This design was run with a modified .lib file in place of the original IHP SG13G2 PDK's. Gate delays, capacitances and power were changed (see the excerpt below), so these are not the results of the original IHP SG13G2. The PDK's .lef, .gds and wire RC files are unchanged.

--- src/rtl/dmem_arbiter.sv ---
// dmem_arbiter: two-master arbiter in front of a single-port synchronous data SRAM.
// m0 is the CPU data port and m1 is the debug/loader port. When both masters
// request in ARB, round-robin picks between them. m1 can take exclusive
// ownership (LOCK). Accepted requests become registered SRAM pins one cycle
// later. Read data returns to the issuing master two cycles after acceptance.

module dmem_arbiter #(
    parameter int ADDR_W = 7,
    parameter int DATA_W = 32
) (
    input  logic              clk,
    input  logic              rst_n,

    input  logic              m0_req,
    input  logic              m0_we,
    input  logic [ADDR_W-1:0] m0_addr,
    input  logic [DATA_W-1:0] m0_wdata,
    output logic              m0_gnt,
    output logic              m0_rvalid,
    output logic [DATA_W-1:0] m0_rdata,
    output logic              m0_stall,

    input  logic              m1_req,
    input  logic              m1_we,
    input  logic [ADDR_W-1:0] m1_addr,
    input  logic [DATA_W-1:0] m1_wdata,
    input  logic              m1_lock,
    output logic              m1_gnt,
    output logic              m1_rvalid,
    output logic [DATA_W-1:0] m1_rdata,
    output logic              m1_stall,

    output logic              CEN,
    output logic              WEN,
    output logic              OEN,
    output logic [ADDR_W-1:0] A,
    output logic [DATA_W-1:0] Data2Mem,
    input  logic [DATA_W-1:0] ReadDataMem
);

    typedef enum logic {
        ST_ARB  = 1'b0,
        ST_LOCK = 1'b1
    } state_t;

    state_t              r_state;
    state_t              w_state_nxt;
    // 1: m1 was granted most recently, so m0 wins the next contention.
    logic                r_last;
    logic                w_last_nxt;

    logic                w_gnt0;
    logic                w_gnt1;
    logic                w_acc;
    logic                w_sel_we;
    logic [ADDR_W-1:0]   w_sel_addr;
    logic [DATA_W-1:0]   w_sel_wdata;

    logic                r_cen;
    logic                r_wen;
    logic                r_oen;
    logic [ADDR_W-1:0]   r_a;
    logic [DATA_W-1:0]   r_d;

    logic                r_vld_p1;
    logic                r_vld_p2;
    logic                r_own_p1;
    logic                r_own_p2;
    logic                w_rvalid0;
    logic                w_rvalid1;

    // State and round-robin pointer register.
    always_ff @(posedge clk) begin
        if (!rst_n) begin
            r_state <= ST_ARB;
            r_last  <= 1'b1;
        end else begin
            r_state <= w_state_nxt;
            r_last  <= w_last_nxt;
        end
    end

    // Next state. The pointer follows accepted requests. Leaving LOCK hands priority back to m0.
    always_comb begin
        w_state_nxt = r_state;
        w_last_nxt  = r_last;
        if (w_acc) begin
            w_last_nxt = w_gnt1;
        end
        case (r_state)
            ST_ARB: begin
                if (w_gnt1 && m1_lock) begin
                    w_state_nxt = ST_LOCK;
                end
            end
            ST_LOCK: begin
                if (!m1_lock) begin
                    w_state_nxt = ST_ARB;
                    w_last_nxt  = 1'b1;
                end
            end
            default: begin
                w_state_nxt = ST_ARB;
            end
        endcase
    end

    // Grant decode. Grants use the current requests and the registered state, and are forced low in reset.
    always_comb begin
        w_gnt0 = 1'b0;
        w_gnt1 = 1'b0;
        if (rst_n) begin
            case (r_state)
                ST_ARB: begin
                    if (m0_req && m1_req) begin
                        w_gnt0 = r_last;
                        w_gnt1 = ~r_last;
                    end else begin
                        w_gnt0 = m0_req;
                        w_gnt1 = m1_req;
                    end
                end
                ST_LOCK: begin
                    w_gnt1 = m1_req;
                end
                default: begin
                    w_gnt0 = 1'b0;
                    w_gnt1 = 1'b0;
                end
            endcase
        end
    end

    assign w_acc       = w_gnt0 | w_gnt1;
    assign w_sel_we    = w_gnt1 ? m1_we    : m0_we;
    assign w_sel_addr  = w_gnt1 ? m1_addr  : m0_addr;
    assign w_sel_wdata = w_gnt1 ? m1_wdata : m0_wdata;

    // SRAM command register. It holds the accepted command for one cycle, otherwise idle.
    always_ff @(posedge clk) begin
        if (!rst_n || !w_acc) begin
            r_cen <= 1'b1;
            r_wen <= 1'b1;
            r_oen <= 1'b1;
            r_a   <= '0;
            r_d   <= '0;
        end else begin
            r_cen <= 1'b0;
            r_wen <= ~w_sel_we;
            r_oen <= w_sel_we;
            r_a   <= w_sel_addr;
            r_d   <= w_sel_we ? w_sel_wdata : '0;
        end
    end

    assign CEN      = r_cen;
    assign WEN      = r_wen;
    assign OEN      = r_oen;
    assign A        = r_a;
    assign Data2Mem = r_d;

    // Read-return valid pipeline. p1 holds the command on the pins; p2 holds the cycle the SRAM data is back.
    always_ff @(posedge clk) begin
        if (!rst_n) begin
            r_vld_p1 <= 1'b0;
            r_vld_p2 <= 1'b0;
        end else begin
            r_vld_p1 <= w_acc & ~w_sel_we;
            r_vld_p2 <= r_vld_p1;
        end
    end

    // Owner tag that travels alongside the valid bits. Only meaningful while the matching valid is set.
    always_ff @(posedge clk) begin
        r_own_p1 <= w_gnt1;
        r_own_p2 <= r_own_p1;
    end

    assign w_rvalid0 = rst_n & r_vld_p2 & ~r_own_p2;
    assign w_rvalid1 = rst_n & r_vld_p2 &  r_own_p2;

    assign m0_gnt    = w_gnt0;
    assign m1_gnt    = w_gnt1;
    assign m0_stall  = m0_req & ~w_gnt0;
    assign m1_stall  = m1_req & ~w_gnt1;
    assign m0_rvalid = w_rvalid0;
    assign m1_rvalid = w_rvalid1;
    assign m0_rdata  = w_rvalid0 ? ReadDataMem : '0;
    assign m1_rdata  = w_rvalid1 ? ReadDataMem : '0;

endmodule

--- config.mk ---
export PLATFORM = ihp-sg13g2
export DESIGN_NAME = dmem_arbiter
export DESIGN_NICKNAME = d
export VERILOG_FILES = /design/src/rtl/dmem_arbiter.sv
export SDC_FILE = /design/constraint.sdc
export NUM_CORES = 1
export LEC_CHECK = 0
export ABC_AREA = 1
export BUFFER_PORTS_ARGS = -buffer_cell sg13g2_buf_1
export CAP_MARGIN = 20
export CORE_MARGIN = 20
export CORE_UTILIZATION = 35
export CTS_CLUSTER_SIZE = 8
export DETAILED_ROUTE_END_ITERATION = 16
export GPL_TIMING_DRIVEN = 0
export LIB_FILES = /design/modified/sg13g2_stdcell_typ_1p20V_25C.lib
export PLACE_DENSITY = 0.69
export SYNTH_ARGS = -nofsm -noshare
export SYNTH_HDL_FRONTEND = slang
export SYNTH_SLANG_ARGS = --single-unit
--- constraint.sdc ---
create_clock -name clk -period 2.95 [get_ports clk]
set_clock_uncertainty 0.15 [all_clocks]
set_input_delay 0.1475 -clock clk [delete_from_list [all_inputs] [get_ports clk]]
set_output_delay 0.1475 -clock clk [all_outputs]
set_load 0.02 [all_outputs]
--- ihp-sg13g2_excerpts/config.mk ---
# Excerpt of ihp-sg13g2/config.mk
# A value set with ?= is a default, which the design's own settings replace.
export DONT_USE_CELLS += \
sg13g2_lgcp_1 \
sg13g2_sighold \
sg13g2_slgcp_1 \
sg13g2_dfrbp_2
export MIN_ROUTING_LAYER    ?= Metal2
export MAX_ROUTING_LAYER    ?= Metal5
--- ihp-sg13g2_excerpts/tech.lef ---
# Excerpt of ihp-sg13g2/lef/sg13g2_tech.lef
LAYER Metal2
  TYPE ROUTING ;
  DIRECTION VERTICAL ;
  PITCH 0.48 ;
  WIDTH 0.20 ;
END Metal2
LAYER Metal3
  TYPE ROUTING ;
  DIRECTION HORIZONTAL ;
  PITCH 0.42 ;
  WIDTH 0.20 ;
END Metal3
LAYER Metal4
  TYPE ROUTING ;
  DIRECTION VERTICAL ;
  PITCH 0.48 ;
  WIDTH 0.20 ;
END Metal4
LAYER Metal5
  TYPE ROUTING ;
  DIRECTION HORIZONTAL ;
  PITCH 0.42 ;
  WIDTH 0.20 ;
END Metal5
# Excerpt of ihp-sg13g2/lef/sg13g2_stdcell.lef
SITE CoreSite
  CLASS CORE ;
  SIZE 0.48 BY 3.78 ;
END CoreSite
--- ihp-sg13g2_excerpts/setRC.tcl ---
# Excerpt of ihp-sg13g2/setRC.tcl
# kohm/um and pF/um, for estimates until the routed wires are extracted.
set_layer_rc -layer Metal2 -resistance 2.53519E-03 -capacitance 1.69121E-04
set_layer_rc -layer Metal3 -resistance 1.54329E-03 -capacitance 1.82832E-04
set_layer_rc -layer Metal4 -resistance 6.31424E-04 -capacitance 1.66454E-04
set_layer_rc -layer Metal5 -resistance 6.84051E-04 -capacitance 8.57431E-05
set_wire_rc -signal -resistance 2.07259E-03 -capacitance 1.73072E-04
set_wire_rc -clock -resistance 2.48603E-03 -capacitance 1.44812E-04
--- ihp-sg13g2_excerpts/modified/cells.lib ---
/* modified .lib: these are not the original PDK's values */
/* An excerpt, not the whole library; the values are the modified ones that the flow read. Cells:
   for some kinds of gate, the type with the most instances after synthesis of the first run. Some
   cells of the worst setup path after layout of the first run are included. Some of that path's
   arcs have their delay table, with only the index points near the path's slews and loads. Of an
   arc's conditions, only those that set its delay on the path are kept. Further tables are
   examples, with their first few index points only. Other cells, attributes and tables are omitted.
   */
/* /design/modified/sg13g2_stdcell_typ_1p20V_25C.lib (modified) */
library (sg13g2_stdcell_typ_1p20V_25C) {
  delay_model : table_lookup;
  capacitive_load_unit (1,pf);
  leakage_power_unit : "1pW";
  time_unit : "1ns";
  voltage_unit : "1V";
  nom_voltage : 1.2;
  power_lut_template (POWER_7x7ds1) {
    variable_1 : input_transition_time;
    variable_2 : total_output_net_capacitance;
  }
  lu_table_template (TIMING_DELAY_7x7ds1) {
    variable_1 : input_net_transition;
    variable_2 : total_output_net_capacitance;
  }
  power_lut_template (passive_POWER_7x1ds1) {
    variable_1 : input_transition_time;
  }
  cell (sg13g2_buf_1) {
    area : 7.2576;
    cell_leakage_power : 101.492;
    pin (X) {
      direction : "output";
      function : "A";
      timing () {
        related_pin : "A";
        timing_sense : positive_unate;
        timing_type : combinational;
        cell_rise (TIMING_DELAY_7x7ds1) {
          index_1 ("0.0186, 0.0966");
          index_2 ("0.001, 0.0234, 0.039, 0.0648");
          values ( \
            "0.0636172, 0.147603, 0.20338, 0.295448", \
            "0.106207, 0.191012, 0.24688, 0.338803" \
          );
        }
      }
    }
    pin (A) {
      direction : "input";
      capacitance : 0.00167491;
      rise_capacitance : 0.00169662;
      fall_capacitance : 0.0016532;
    }
  }
  cell (sg13g2_buf_8) {
    area : 23.5872;
    pin (X) {
      direction : "output";
      function : "A";
      timing () {
        related_pin : "A";
        timing_sense : positive_unate;
        timing_type : combinational;
        cell_fall (TIMING_DELAY_7x7ds1) {
          index_1 ("0.0966, 0.174, 0.3294, 0.6408");
          index_2 ("0.001, 0.1872");
          values ( \
            "0.128253, 0.213697", \
            "0.159919, 0.248133", \
            "0.205663, 0.300133", \
            "0.268307, 0.374892" \
          );
        }
      }
    }
    pin (A) {
      direction : "input";
      capacitance : 0.00633868;
      rise_capacitance : 0.00644455;
      fall_capacitance : 0.00623281;
    }
  }
  cell (sg13g2_dfrbpq_1) {
    area : 48.9888;
    cell_leakage_power : 939.349;
    pin (Q) {
      direction : "output";
      function : "IQ";
      timing () {
        related_pin : "CLK";
        timing_sense : non_unate;
        timing_type : rising_edge;
        cell_rise (TIMING_DELAY_7x7ds1) {
          index_1 ("0.0186, 0.0966");
          index_2 ("0.001, 0.0234, 0.039");
          values ( \
            "0.243847, 0.345627, 0.4132", \
            "0.302457, 0.405135, 0.472889" \
          );
        }
      }
    }
    pin (CLK) {
      direction : "input";
      capacitance : 0.00232653;
      rise_capacitance : 0.00249425;
      fall_capacitance : 0.00213085;
      internal_power () {
        rise_power (passive_POWER_7x1ds1) {
          index_1 ("0.0186, 0.0966");
          values ( \
            "0.0152446, 0.0147115" \
          );
        }
      }
    }
    pin (D) {
      direction : "input";
      capacitance : 0.00119248;
      rise_capacitance : 0.00118401;
      fall_capacitance : 0.00120096;
    }
    pin (RESET_B) {
      direction : "input";
      capacitance : 0.00427279;
      rise_capacitance : 0.00428114;
      fall_capacitance : 0.00426584;
    }
    ff (IQ,IQN) {
      clear : "RESET_B'";
      clocked_on : "CLK";
      next_state : "D";
    }
  }
  cell (sg13g2_inv_1) {
    area : 5.4432;
    cell_leakage_power : 61.7431;
    pin (Y) {
      direction : "output";
      function : "!(A)";
    }
    pin (A) {
      direction : "input";
      capacitance : 0.00321154;
      rise_capacitance : 0.0032695;
      fall_capacitance : 0.0031536;
    }
  }
  cell (sg13g2_inv_2) {
    area : 7.2576;
    pin (Y) {
      direction : "output";
      function : "!(A)";
      timing () {
        related_pin : "A";
        timing_sense : negative_unate;
        timing_type : combinational;
        cell_rise (TIMING_DELAY_7x7ds1) {
          index_1 ("0.0966, 0.174");
          index_2 ("0.001, 0.0468");
          values ( \
            "0.0515052, 0.193875", \
            "0.0632295, 0.244961" \
          );
        }
      }
    }
    pin (A) {
      direction : "input";
      capacitance : 0.00635587;
      rise_capacitance : 0.00646957;
      fall_capacitance : 0.00624215;
    }
  }
  cell (sg13g2_nand2_1) {
    area : 7.2576;
    cell_leakage_power : 113.744;
    pin (Y) {
      direction : "output";
      function : "!(A*B)";
      internal_power () {
        related_pin : "B";
        rise_power (POWER_7x7ds1) {
          index_1 ("0.0186, 0.0966, 0.174");
          index_2 ("0.001, 0.0234");
          values ( \
            "0.00220587, 0.00237271", \
            "0.00203336, 0.00221878", \
            "0.00216492, 0.00214904" \
          );
        }
      }
    }
    pin (A) {
      direction : "input";
      capacitance : 0.00227988;
      rise_capacitance : 0.00231284;
      fall_capacitance : 0.00224693;
    }
    pin (B) {
      direction : "input";
      capacitance : 0.00235271;
      rise_capacitance : 0.00244586;
      fall_capacitance : 0.00225956;
    }
  }
  cell (sg13g2_nand3_1) {
    area : 9.072;
    pin (Y) {
      direction : "output";
      function : "!(A*B*C)";
      timing () {
        related_pin : "A";
        timing_sense : negative_unate;
        timing_type : combinational;
        cell_fall (TIMING_DELAY_7x7ds1) {
          index_1 ("0.0186, 0.0966");
          index_2 ("0.001, 0.0234, 0.039");
          values ( \
            "0.0527155, 0.216292, 0.327967", \
            "0.0833047, 0.260497, 0.372809" \
          );
        }
      }
    }
    pin (A) {
      direction : "input";
      capacitance : 0.00227502;
      rise_capacitance : 0.00230343;
      fall_capacitance : 0.0022466;
    }
    pin (B) {
      direction : "input";
      capacitance : 0.0023775;
      rise_capacitance : 0.00246078;
      fall_capacitance : 0.00229422;
    }
    pin (C) {
      direction : "input";
      capacitance : 0.00235354;
      rise_capacitance : 0.0024492;
      fall_capacitance : 0.00225789;
    }
  }
  cell (sg13g2_nor2_1) {
    area : 7.2576;
    cell_leakage_power : 148.433;
    pin (Y) {
      direction : "output";
      function : "!(A+B)";
      timing () {
        related_pin : "A";
        timing_sense : negative_unate;
        timing_type : combinational;
        cell_rise (TIMING_DELAY_7x7ds1) {
          index_1 ("0.0186, 0.0966, 0.174");
          index_2 ("0.001, 0.0234, 0.039");
          values ( \
            "0.0637608, 0.262834, 0.399298", \
            "0.0997281, 0.310141, 0.447064", \
            "0.119271, 0.351418, 0.490088" \
          );
        }
      }
      internal_power () {
        related_pin : "B";
        rise_power (POWER_7x7ds1) {
          index_1 ("0.0186, 0.0966, 0.174");
          index_2 ("0.001, 0.0234, 0.039");
          values ( \
            "0.00191086, 0.00226826, 0.00227041", \
            "0.0018395, 0.00205158, 0.00208197", \
            "0.00197131, 0.00203266, 0.00204895" \
          );
        }
      }
    }
    pin (A) {
      direction : "input";
      capacitance : 0.00261498;
      rise_capacitance : 0.00259047;
      fall_capacitance : 0.00263949;
    }
    pin (B) {
      direction : "input";
      capacitance : 0.00251039;
      rise_capacitance : 0.00257378;
      fall_capacitance : 0.00244699;
    }
  }
  cell (sg13g2_o21ai_1) {
    area : 9.072;
    cell_leakage_power : 182.362;
    pin (Y) {
      direction : "output";
      function : "!((A1+A2)*B1)";
      timing () {
        related_pin : "B1";
        timing_sense : negative_unate;
        timing_type : combinational;
        when : "(!A1 * A2)";
        cell_rise (TIMING_DELAY_7x7ds1) {
          index_1 ("0.0186, 0.0966");
          index_2 ("0.001, 0.0234");
          values ( \
            "0.0264734, 0.104902", \
            "0.0504919, 0.148729" \
          );
        }
      }
    }
    pin (A1) {
      direction : "input";
      capacitance : 0.00266352;
      rise_capacitance : 0.0027367;
      fall_capacitance : 0.00259035;
    }
    pin (A2) {
      direction : "input";
      capacitance : 0.00263907;
      rise_capacitance : 0.00278676;
      fall_capacitance : 0.00249139;
    }
    pin (B1) {
      direction : "input";
      capacitance : 0.00253561;
      rise_capacitance : 0.0026067;
      fall_capacitance : 0.00246452;
    }
  }
  cell (sg13g2_tiehi) {
    area : 7.2576;
    cell_leakage_power : 96.9704;
    pin (L_HI) {
      direction : "output";
      function : "1";
    }
  }
}
Results with the modified .lib:
==> Word level (Yosys, flattened, before mapping) <==
Index checks and enable logic that the tools add are counted.
W data, S select, Z words.
{ "classes": {"n_mux": 18, "n_bitwise": 13, "reduce_logical": 6} }
{ "op_table": {"columns": ["cell", "n"], "rows": [
  ["$mux W32", 3],
  ["$mux W1", 12],
  ["$mux W7", 1],
  ["$and A1 B1 Y1", 6],
  ["$not A1 Y1", 6],
  ["$pmux W1 S2", 2],
  ["$logic_and A1 B1 Y1", 2],
  ["$logic_not A1 Y1", 2],
  ["$reduce_or A2 Y1", 1],
  ["$logic_or A1 B1 Y1", 1],
  ["$or A1 B1 Y1", 1]
]} }
{ "word_totals": {"reg_bits": 48, "input_bits": 117, "out_inout_bits": 112} }

==> Longest topological paths before layout <==
Gate-level depths: netlist of the first run.
{ "depth": {"ltp_word": 8, "ltp_mapped": 10} }

==> Worst setup path before layout of the first run <==
OpenSTA, ideal clock, no wires.
{ "synth_timing": {"kind": "register -> output", "from": "reg r_vld_p2", "to": "out m0_rdata[10]", "t_arrival_ns": 1.238, "required_ns": 2.653, "slack_ns": 1.415, "path_stages_with_launch": 6, "path_buffers": 1, "cell_sequence": "dfrbpq_1 -> nand2_1 -> nor2_1 -> inv_1 -> buf_1 -> nor2_1"} }
{ "synth_via": {"elab_chain_len": 3} }
{ "synth_rtl": {"columns": ["item", "line_no", "rtl"], "rows": [
  ["start, declared", "66", "logic r_vld_p2;"],
  ["start signal, assigned", "169", "r_vld_p2 <= r_vld_p1;"],
  ["$and A1 B1 Y1 (2 in series)", "179", "assign w_rvalid0 = rst_n & r_vld_p2 & ~r_own_p2;"],
  ["via m0_rvalid", "19", "output logic m0_rvalid,"],
  ["$mux W32", "188", "assign m0_rdata = w_rvalid0 ? ReadDataMem : '0;"],
  ["end, declared", "20", "output logic [DATA_W-1:0] m0_rdata,"]
]} }
The timed path passes the listed nets, and every way through them passes these cells.

==> Final worst setup path of the first run <==
{ "layout_timing": {"from": "reg r_state", "to": "reg r_a[3] (netlist: A[3])"} }
{ "layout_via": {"elab_chain_len": 6} }
{ "layout_rtl": {"columns": ["item", "line_no", "rtl"], "rows": [
  ["start, declared", "46", "state_t r_state;"],
  ["start signal, assigned", "78", "r_state <= w_state_nxt;"],
  ["$not A1 Y1", null, null],
  ["$pmux W1 S2", "113", "case (r_state)"],
  ["$mux W1", "112", "if (rst_n) begin"],
  ["$or A1 B1 Y1", "134", "assign w_acc = w_gnt0 | w_gnt1;"],
  ["$logic_not A1 Y1", "141", "if (!rst_n || !w_acc) begin"],
  ["$logic_or A1 B1 Y1", "141", null],
  ["end signal, assigned", "151", "r_a <= w_sel_addr;"],
  ["end, declared", "62", "logic [ADDR_W-1:0] r_a;"]
]} }
Several ways; a longest one is shown, not always the timed one.
A chain may end at the register's enable or synchronous reset.

==> Use of the excerpt's cells after synthesis of the first run <==
{ "synth_cells_by_type": {"columns": ["cell", "n", "area_um2"], "rows": [
  ["inv_1", 83, 451.8],
  ["nand2_1", 81, 587.9],
  ["nor2_1", 69, 500.8],
  ["dfrbpq_1", 48, 2351.5],
  ["buf_1", 17, 123.4],
  ["buf_8", 8, 188.7],
  ["o21ai_1", 8, 72.6],
  ["nand3_1", 5, 45.4],
  ["inv_2", 2, 14.5],
  ["tiehi", 1, 7.3],
  ["types not in the excerpt (6)", 69, 747.5],
  ["total", 391, 5091.2]
]} }

==> Slew, load and delay along the final worst setup path of the first run <==
With extracted wires. A load is pins plus wire; the timer also models wire resistance, so a delay can differ from the table's value at that load.
{ "layout_path_start": {"kind": "register -> register", "launch_clock_arrival_ns": 0.2828} }
{ "layout_path_arcs": {"columns": ["cell", "pins", "edges", "input_wire_delay_ns", "input_slew_ns", "load_pF", "cell_delay_ns"], "rows": [
  ["dfrbpq_1", "CLK to Q", "rise to rise", 0.0000, 0.0574, 0.0133, 0.3291],
  ["inv_2", "A to Y", "rise to fall", 0.0001, 0.0978, 0.0065, 0.0679],
  ["nand3_1", "A to Y", "fall to rise", 0.0000, 0.0444, 0.0097, 0.0728],
  ["buf_8", "A to X", "rise to rise", 0.0001, 0.0773, 0.0341, 0.1245],
  ["nand3_1", "A to Y", "rise to fall", 0.0001, 0.0409, 0.0145, 0.1622],
  ["buf_8", "A to X", "fall to fall", 0.0001, 0.1824, 0.0137, 0.1684],
  ["buf_2", "A to X", "fall to fall", 0.0001, 0.0354, 0.0480, 0.1686],
  ["buf_8", "A to X", "fall to fall", 0.0006, 0.1056, 0.0165, 0.1390],
  ["buf_1", "A to X", "fall to fall", 0.0001, 0.0316, 0.0412, 0.1959],
  ["inv_2", "A to Y", "fall to rise", 0.0009, 0.1692, 0.0066, 0.0842],
  ["buf_1", "A to X", "rise to rise", 0.0000, 0.0684, 0.0289, 0.1947],
  ["nand2_1", "A to Y", "rise to fall", 0.0004, 0.1584, 0.0033, 0.0920],
  ["o21ai_1", "B1 to Y", "fall to rise", 0.0000, 0.0660, 0.0037, 0.0519],
  ["dlygate4sd3_1", "A to X", "rise to rise", 0.0000, 0.0910, 0.0043, 0.5047]
]} }
{ "layout_capture": {"t_arrival_ns": 2.6414, "required_ns": 2.8965, "slack_ns": 0.2551} }

Results with the modified .lib:
==> results of run 1 <==
-- through the flow --
stage                     cell area, um2  utilization  instances  hold slack, ns
after detailed placement            7270        0.517        691           0.144
after global routing                7650        0.544        715          0.0101
after CTS                           7640        0.544        715          0.0148
after global placement              7080        0.503        665           0.141
after floorplan                     5430            -        438           0.121
final                               7650        0.544        715          0.0307
-- worst paths after layout --
path                               start       end  slack, ns  cells after the start
worst max-delay path             r_state      A[3]       0.26                     13
worst min-delay path               m0_we  r_vld_p1       0.03                      4
worst max register to register   r_state      A[3]       0.26                     13
worst min register to register  r_own_p1  r_own_p2       0.17                      0
-- critical path: cells and delay by family, from the launching register on --
family	cells	cell delay (ns)
simple gates	3	0.32
buf+inv	9	1.64
flops	1	0.33
compound gates	1	0.05
-- metal layers --
layer,share of wire,vias to the layer above
Metal1,-,1794
Metal2,0.59,1424
Metal3,0.36,109
Metal4,0.048,2
Metal5,0.00012,-
-- report_power, final --
| group | internal (uW) | switching (uW) |
|---|---|---|
| Clock | 131 | 118 |
| Sequential | 1260 | 4.47 |
| Combinational | 112 | 128 |
-- sequential cells by signal, summed over array words and instances, names as in the netlist --
register	flops
A	7
CEN	1
Data2Mem	32
OEN	1
WEN	1
r_last	1
r_own_p1	1
r_own_p2	1
r_state	1
r_vld_p1	1
r_vld_p2	1
-- repair_timing --
| item | 4_1_cts | 5_1_grt |
|---|---|---|
| resized for setup | 0 | 1 |
| hold endpoints to repair | 8 | 0 |
| hold buffers | 15 | 0 |
| setup endpoints to repair | 0 | 6 |
-- logic make-up after synthesis --
kind of cell           share of synthesized area
other                                    0.00143
buffers and inverters                      0.158
AOI/OAI and AO/OA                         0.0143
and+or+nand+nor                            0.365
DFF                                        0.462
-- placed cells by master (no fill, tap or decap) --
master	Yosys	layout
tiehi	1	48
nor2b_1	1	1
nand4_1	34	34
dlygate4sd3_1	0	15
inv_2	2	2
buf_1	17	269
inv_1	83	83
nor2_1	69	69
o21ai_1	8	8
nand3_1	5	5
nand2b_1	2	2
dfrbpq_1	48	48
nor2_2	30	30
nand2_1	81	81
buf_8	8	8
buf_2	1	2
buf_4	1	10
-- cell type report --
| type | instances | share of cell area |
|---|---|---|
| plain buffers | 27 | 0.0439 |
| clock buffers | 9 | 0.0171 |
| inverters | 85 | 0.0610 |
| multi-input cells | 230 | 0.252 |
| flip-flops and latches | 48 | 0.308 |
| tie cells | 48 | 0.0456 |
| repair buffers | 268 | 0.272 |
-- synth_stat cells --
cell type,count,area share
nor2_1,69,0.098
nor2b_1,1,0.0018
nand4_1,34,0.073
o21ai_1,8,0.014
buf_4,1,0.0029
buf_8,8,0.037
nor2_2,30,0.064
nand2b_1,2,0.0036
tiehi,1,0.0014
buf_1,17,0.024
nand3_1,5,0.0089
inv_1,83,0.089
buf_2,1,0.0018
inv_2,2,0.0029
nand2_1,81,0.12
dfrbpq_1,48,0.46
==> impl_metrics.py, run 1 <==
metrics = {
    "run_status": {
        "status": "completed",
    },
    "yosys": {
        "syn-cell-area_mm2": 0.00509,
        "synth_area_per_cell_um2": 13.0,
        "synth_cell_types": 16,
        "synthCells": 391,
        "yosys_warnings": 1,
        "yosys_register_bits": 48,
        "seq_area_frac_synth": 0.462,
    },
    "detailed_routing": {
        "wl_metal2_um": 9600,
        "vias": 3329,
        "drt-wirelength-per-cell_um": 22.9,
        "wl_metal4_um": 784,
        "drtIter0Drc": 184,
        "drc": 0,
        "first_pass_iters": 4,
        "wl_metal3_um": 5950,
        "via_per_inst": 4.66,
        "detail-route-antenna-nets": 0,
        "wirelength_um": 16300,
    },
    "clocking": {
        "clk_latency_ns": 0.28,
        "cts_setup_buffers": 0,
        "clockRootBuffer": "buf_4",
        "clkSinkCount": 48,
        "cts_buffers": 9,
        "cts.clk_slew.worst_paths_ns": 0.06,
        "cts_tree": "done",
        "cts_buffer_depth": 2,
        "htree_num_levels": 3,
    },
    "grt": {
        "antenna_found_initial": 0,
        "busiest_layer": "Metal2",
        "grt_util_metal4": 0.00211,
        "grt.overflow.total": 0,
        "grtUsagemetal3": 0.110,
        "grt_use_metal2": 0.241,
        "grt_pass1_wl_um": 24200,
        "grt_max_degree": 9,
        "grt_pass1_vias": 3276,
        "groute.usage.overall": 0.0842,
    },
    "worst_setup_path": {
        "worstPathRequired_ns": 2.90,
        "crit_path_end_kind": "register",
        "cp_max_fo": 8,
        "crit_type": "register to register",
        "crit_top_cell": "buf_8",
        "cp_cell_sequence": "inv_2 > nand3_1 > buf_8 > nand3_1 > buf_8 > buf_2 > buf_8 > buf_1 > inv_2 > buf_1 > nand2_1 > o21ai_1 > dlygate4sd3_1",
        "slowest_stage": "dlygate4sd3_1",
        "slowest_delay_ns": 0.50,
        "cp.arrival_ns": 2.64,
        "startpoint_type": "register",
    },
    "sta": {
        "fmax_mhz": 371,
        "min_period_over_period": 0.914,
        "max-slew-margin-rel": 0.870,
        "hold_viol_final": 0,
        "fin_crit_ns": 2.69,
        "setup_ws_ns": 0.255,
        "finalSetupTns_ns": 0,
        "slew_violations": 0,
        "tightest_slew_ns": 0.325,
        "drv_fanout": 0,
        "rsz0062_at_grt": "false",
        "setup_viol": 0,
    },
    "layout": {
        "drive_above_1_share": 0.0727,
        "insertedDiodeCount": 0,
        "area_delta_synth_final_pct": 50.2,
        "seqCellArea_mm2": 0.00235,
        "layout.nets": 834,
        "multi_input_area_mm2": 0.00193,
        "fillers": 876,
    },
    "floorplanning": {
        "initial_core_util": 0.362,
        "core_area_mm2": 0.0141,
        "die_area_mm2": 0.0258,
        "io_pins": 229,
        "n_tap_cell": 0,
        "die_h_um": 161,
        "fp.dieW_um": 161,
        "rows": 31,
    },
    "placed_design": {
        "gp_congestion": 0.578,
        "dp_hpwl_um": 14300,
        "port_buffers": 227,
        "dpl_worst_slack_ns": 0.619,
    },
    "flow_run": {
        "cap_violations": 0,
    },
    "power_and_ir_drop": {
        "p_total_uw": 1760,
        "cellLeakagePower_uw": 0.675,
        "p_per_area_mw_per_mm2": 230,
        "peakVddDrop_mv": 4.44,
    },
    "hold_path": {
        "hold_class": "input pin to register",
    },
}
Note: power is estimated with default switching activity, not from simulation.
==> run 2: changes to the inputs <==
Settings changed: CORE_UTILIZATION 35 to 47, PLACE_DENSITY 0.69 to 0.89.
Results with the modified .lib:
==> run 2 against run 1 <==
Setup slack worse by 0.042 ns. Global-route usage up 2.3 points. Critical path type unchanged. Sequential power about the same. Fmax down 1.5%. Register-to-register slack worse by 0.04 ns. Largest power group unchanged. Highest routed layer is now Metal4. Utilization up 21 points.
==> impl_metrics.py, run 2 (synthesized netlist as in run 1, its figures left out) <==
metrics = {
    "run_status": {
        "status": "completed",
    },
    "worst_setup_path": {
        "worstReg2RegStart": "r_state",
        "worstPathRequired_ns": 2.91,
        "r2r-end": "A[2]",
        "crit_type": "register to register",
        "crit_path_end_kind": "register",
        "startpoint_type": "register",
        "cp_max_fo": 8,
        "reg2reg_slack_ns": 0.21,
        "cp.arrival_ns": 2.69,
        "r2r_cells": 13,
    },
    "detailed_routing": {
        "via_per_inst": 4.73,
        "detail-route-antenna-nets": 0,
        "wirelength_um": 16700,
        "vias": 3380,
        "drc": 0,
        "drtIter0Drc": 185,
        "drt-wirelength-per-cell_um": 23.3,
        "first_pass_iters": 4,
    },
    "clocking": {
        "clkSinkCount": 48,
        "cts_buffer_depth": 2,
        "htree_num_levels": 3,
        "cts_buffers": 9,
        "ctsResizeCount": 0,
        "cts.clk_slew.worst_paths_ns": 0.06,
        "clockRootBuffer": "buf_4",
        "clk_latency_ns": 0.29,
        "cts_tree": "done",
    },
    "layout": {
        "final_cell_mix": "270 x buf_1, 83 x inv_1, 81 x nand2_1",
        "layout.nets": 834,
        "area_delta_synth_final_pct": 50.1,
        "layout_commonest_cell": "buf_1",
        "final_area_mm2": 0.00764,
        "layout.core_utilization": 0.750,
        "drive_above_1_share": 0.0713,
        "largest_reg_flops": 32,
        "insertedDiodeCount": 0,
    },
    "sta": {
        "hold_viol_final": 0,
        "tightest_slew_ns": 0.278,
        "drv_fanout": 0,
        "slew_violations": 0,
        "finalSetupTns_ns": 0,
        "rsz0062_at_grt": "false",
        "setup_ws_ns": 0.214,
        "max-slew-margin-rel": 0.889,
        "fmax_mhz": 365,
        "setup_viol": 0,
        "min_period_over_period": 0.928,
        "fin_crit_ns": 2.74,
    },
    "placed_design": {
        "dpl_worst_slack_ns": 0.677,
        "place_area_mm2": 0.00727,
        "port_buffers": 227,
        "dp_hpwl_um": 14600,
        "gp_congestion": 0.591,
    },
    "hold_path": {
        "hp-start": "m0_we",
        "hold_class": "input pin to register",
        "min_to": "r_vld_p1",
        "hold_depth": 4,
    },
    "floorplanning": {
        "die_area_mm2": 0.0208,
        "fp.dieW_um": 144,
        "n_tap_cell": 0,
        "core_area_mm2": 0.0102,
        "io_pins": 229,
        "initial_core_util": 0.500,
        "rows": 26,
        "die_h_um": 144,
    },
    "power_and_ir_drop": {
        "cellLeakagePower_uw": 0.301,
        "peakVddDrop_mv": 2.89,
        "p_per_area_mw_per_mm2": 231,
    },
    "grt": {
        "grt_max_degree": 9,
        "grt_pass1_wl_um": 24500,
        "antenna_found_initial": 0,
        "groute.usage.overall": 0.107,
        "grt_pass1_vias": 3289,
        "grt.overflow.total": 0,
    },
    "flow_run": {
        "cap_violations": 0,
    },
}
run 2: changes by cell type in the layout (fill, tap and decap cells not counted):
cell   before  now
buf_1     269  270
buf_2       2    1
run 2: final cells by class:
class,instances,area (um2)
repair buffers,268,2080
plain buffers,27,336
flip-flops and latches,48,2350
inverters,85,466
tie cells,48,348
multi-input cells,230,1930
fillers,500,2550
clock buffers,9,131
run 2: critical path, stage by stage, from the launching register on:
cell and delay (ns):
dfrbpq_1 0.33, inv_2 0.07, nand3_1 0.07, buf_8 0.12, nand3_1 0.15, buf_8 0.16
buf_1 0.20, buf_8 0.17, buf_1 0.19, inv_2 0.08, buf_1 0.20, nand2_1 0.11
o21ai_1 0.06, dlygate4sd3_1 0.50
run 2: per-layer routing:
layer,track usage,vias up,routed length [um]
Metal1,-,1805,-
Metal2,0.304,1479,9860
Metal3,0.140,96,6120
Metal4,0.00616,0,710
Metal5,0,-,0
run 2: power by group:
group | switching [uW] | internal (uW)
logic | 129 | 112
registers | 4.73 | 1260
clock network | 125 | 131
run 2: per-stage QoR:
| step | total power (uW) | hold WS (ns) | cells |
|---|---|---|---|
| 2_1_floorplan | 1410 | 0.121 | 438 |
| 3_3_place_gp | 1490 | 0.141 | 665 |
| 3_5_place_dp | 1510 | 0.163 | 691 |
| 4_1_cts | 1770 | 0.00382 | 715 |
| 5_1_grt | 1820 | 0.00383 | 715 |
| 6_report | 1770 | 0.0169 | 715 |
run 2: how the worst max path moves through the flow:
stage / depth (start not counted) / end / start
after global placement: 7 / Data2Mem[30] / rst_n
after detailed placement: 12 / A[1] / r_state
after floorplan: 5 / m0_rdata[10] / r_vld_p2
after global routing: 13 / A[1] / r_state
after CTS: 13 / A[1] / r_state
final: 13 / A[2] / r_state
run 2: repair_timing:
| item | in CTS | in global routing |
|---|---|---|
| setup buffers | 0 | 0 |
| endpoints found under the hold margin | 8 | 0 |
| hold buffers | 15 | 0 |
==> run 3: changes to the inputs <==
Settings changed: CELL_PAD_IN_SITES_DETAIL_PLACEMENT from default to 0, CELL_PAD_IN_SITES_GLOBAL_PLACEMENT from default to 1, CORE_UTILIZATION 47 to 32, PLACE_DENSITY 0.89 to 0.87, SKIP_CTS_REPAIR_TIMING from default to 1.
Results with the modified .lib:
==> run 3 against run 2 <==
Design area increased by 0.21%. Power about the same. Critical path depth decreased by 3. Sequential power about the same. Utilization decreased by 25 points. Fmax increased by 12%. Hold slack got worse by 0.0089 ns. Global-route usage decreased by 2.8 points. Clock power about the same. Largest cell class unchanged.
==> impl_metrics.py, run 3 (synthesized netlist as in run 1, its figures left out) <==
metrics = {
    "run_status": {
        "status": "completed",
    },
    "layout": {
        "largest_reg_flops": 32,
        "insertedDiodeCount": 0,
        "layout_commonest_cell": "buf_1",
        "final_cell_mix": "270 x buf_1, 83 x inv_1, 81 x nand2_1",
        "layout.nets": 835,
        "layout.core_utilization": 0.504,
        "area_delta_synth_final_pct": 50.5,
        "drive_above_1_share": 0.0712,
    },
    "floorplanning": {
        "core_area_mm2": 0.0152,
        "die_h_um": 166,
        "initial_core_util": 0.335,
        "n_tap_cell": 0,
        "io_pins": 229,
        "fp.dieW_um": 166,
        "die_area_mm2": 0.0276,
        "rows": 32,
    },
    "worst_setup_path": {
        "cp_cell_sequence": "inv_2 > nand3_1 > buf_8 > nand3_1 > buf_8 > buf_1 > buf_8 > buf_1 > inv_2 > buf_1",
        "crit_path_end_kind": "output pin",
        "worstPathRequired_ns": 2.65,
        "crit_type": "register to output pin",
        "slowest_delay_ns": 0.33,
        "worstPathBufferInverterCount": 8,
        "slowest_stage": "dfrbpq_1",
        "crit_family": "buffers and inverters",
        "cp_max_fo": 8,
        "startpoint_type": "register",
        "cp.arrival_ns": 2.15,
    },
    "placed_design": {
        "port_buffers": 227,
        "dp_hpwl_um": 14400,
        "dpl_worst_slack_ns": 0.567,
        "gp_congestion": 0.616,
    },
    "detailed_routing": {
        "wl_metal4_um": 302,
        "drtIter0Drc": 134,
        "drc": 0,
        "wirelength_um": 16700,
        "vias": 3250,
        "drt-wirelength-per-cell_um": 23.4,
        "via_per_inst": 4.54,
        "highest_layer": "Metal4",
        "first_pass_iters": 4,
        "wl_metal2_um": 9770,
        "detail-route-antenna-nets": 0,
        "wl_metal3_um": 6660,
    },
    "sta": {
        "setup_viol": 0,
        "fin_crit_ns": 2.45,
        "slew_violations": 0,
        "hold_viol_final": 0,
        "min_period_over_period": 0.829,
        "rsz0062_at_grt": "false",
        "tightest_slew_ns": 0.314,
        "whs_ns": 0.00802,
        "finalSetupTns_ns": 0,
        "setup_ws_ns": 0.504,
        "max-slew-margin-rel": 0.875,
        "fmax_mhz": 409,
        "drv_fanout": 0,
    },
    "flow_run": {
        "cap_violations": 0,
    },
    "clocking": {
        "clkSinkCount": 48,
        "clk_latency_ns": 0.29,
        "cts_tree": "done",
        "cts.clk_slew.worst_paths_ns": 0.06,
        "cts_buffers": 9,
        "htree_num_levels": 3,
        "cts_buffer_depth": 2,
        "clockRootBuffer": "buf_4",
    },
    "grt": {
        "grt.overflow.total": 0,
        "groute.usage.overall": 0.0786,
        "grt_pass1_vias": 3203,
        "grt_pass1_wl_um": 24100,
        "antenna_found_initial": 0,
        "grt_max_degree": 9,
    },
    "power_and_ir_drop": {
        "cellLeakagePower_uw": 0.795,
        "peakVddDrop_mv": 5.12,
        "p_per_area_mw_per_mm2": 230,
    },
    "hold_path": {
        "hold_class": "input pin to register",
    },
}
==> run 3: changes by cell type in the layout (fill, tap and decap cells not counted), sizes merged <==
| cell | change |
|---|---|
| dlygate4sd3 | +1 |
==> run 3: final timing paths <==
path,from,endpoint,slack (ns),cells past startpoint
worst max-delay path,r_state,m1_gnt,0.50,10
worst min-delay path,m0_we,r_vld_p1,0.008,4
worst max register to register,r_state,A[3],0.59,12
worst min register to register,r_own_p1,r_own_p2,0.17,0
==> run 3: area by class of cell <==
cell class,count,area [um2]
inverters,85,466
fillers,961,7550
multi-input cells,230,1930
tie cells,48,348
flip-flops and latches,48,2350
clock buffers,9,131
plain buffers,27,336
repair buffers,269,2100
==> run 3: worst register-to-register path, delay by kind of cell, from the launching register on <==
kind | cells | stage delay, ns
buffers and inverters | 8 | 1.25
AND/OR/NAND/NOR | 3 | 0.35
flip-flops | 1 | 0.34
AO/OA/AOI/OAI | 1 | 0.06
==> run 3: report_power, final <==
part	internal, uW	total [uW]	switching (uW)
combinational	111	239	128
clock	131	258	127
sequential	1260	1270	4.51
==> run 3: per-layer routing <==
metal,vias up,global-route usage
Metal1,1801,-
Metal2,1387,0.213
Metal4,0,0
Metal5,-,0
Metal3,62,0.114
==> run 3: through the flow <==
| stage | total power (uW) | instance area [um2] | instances |
|---|---|---|---|
| 2_1_floorplan | 1410 | 5430 | 438 |
| 3_3_place_gp | 1500 | 7080 | 665 |
| 3_5_place_dp | 1510 | 7270 | 691 |
| 4_1_cts | 1760 | 7400 | 700 |
| 5_1_grt | 1830 | 7660 | 716 |
| 6_report | 1760 | 7660 | 716 |
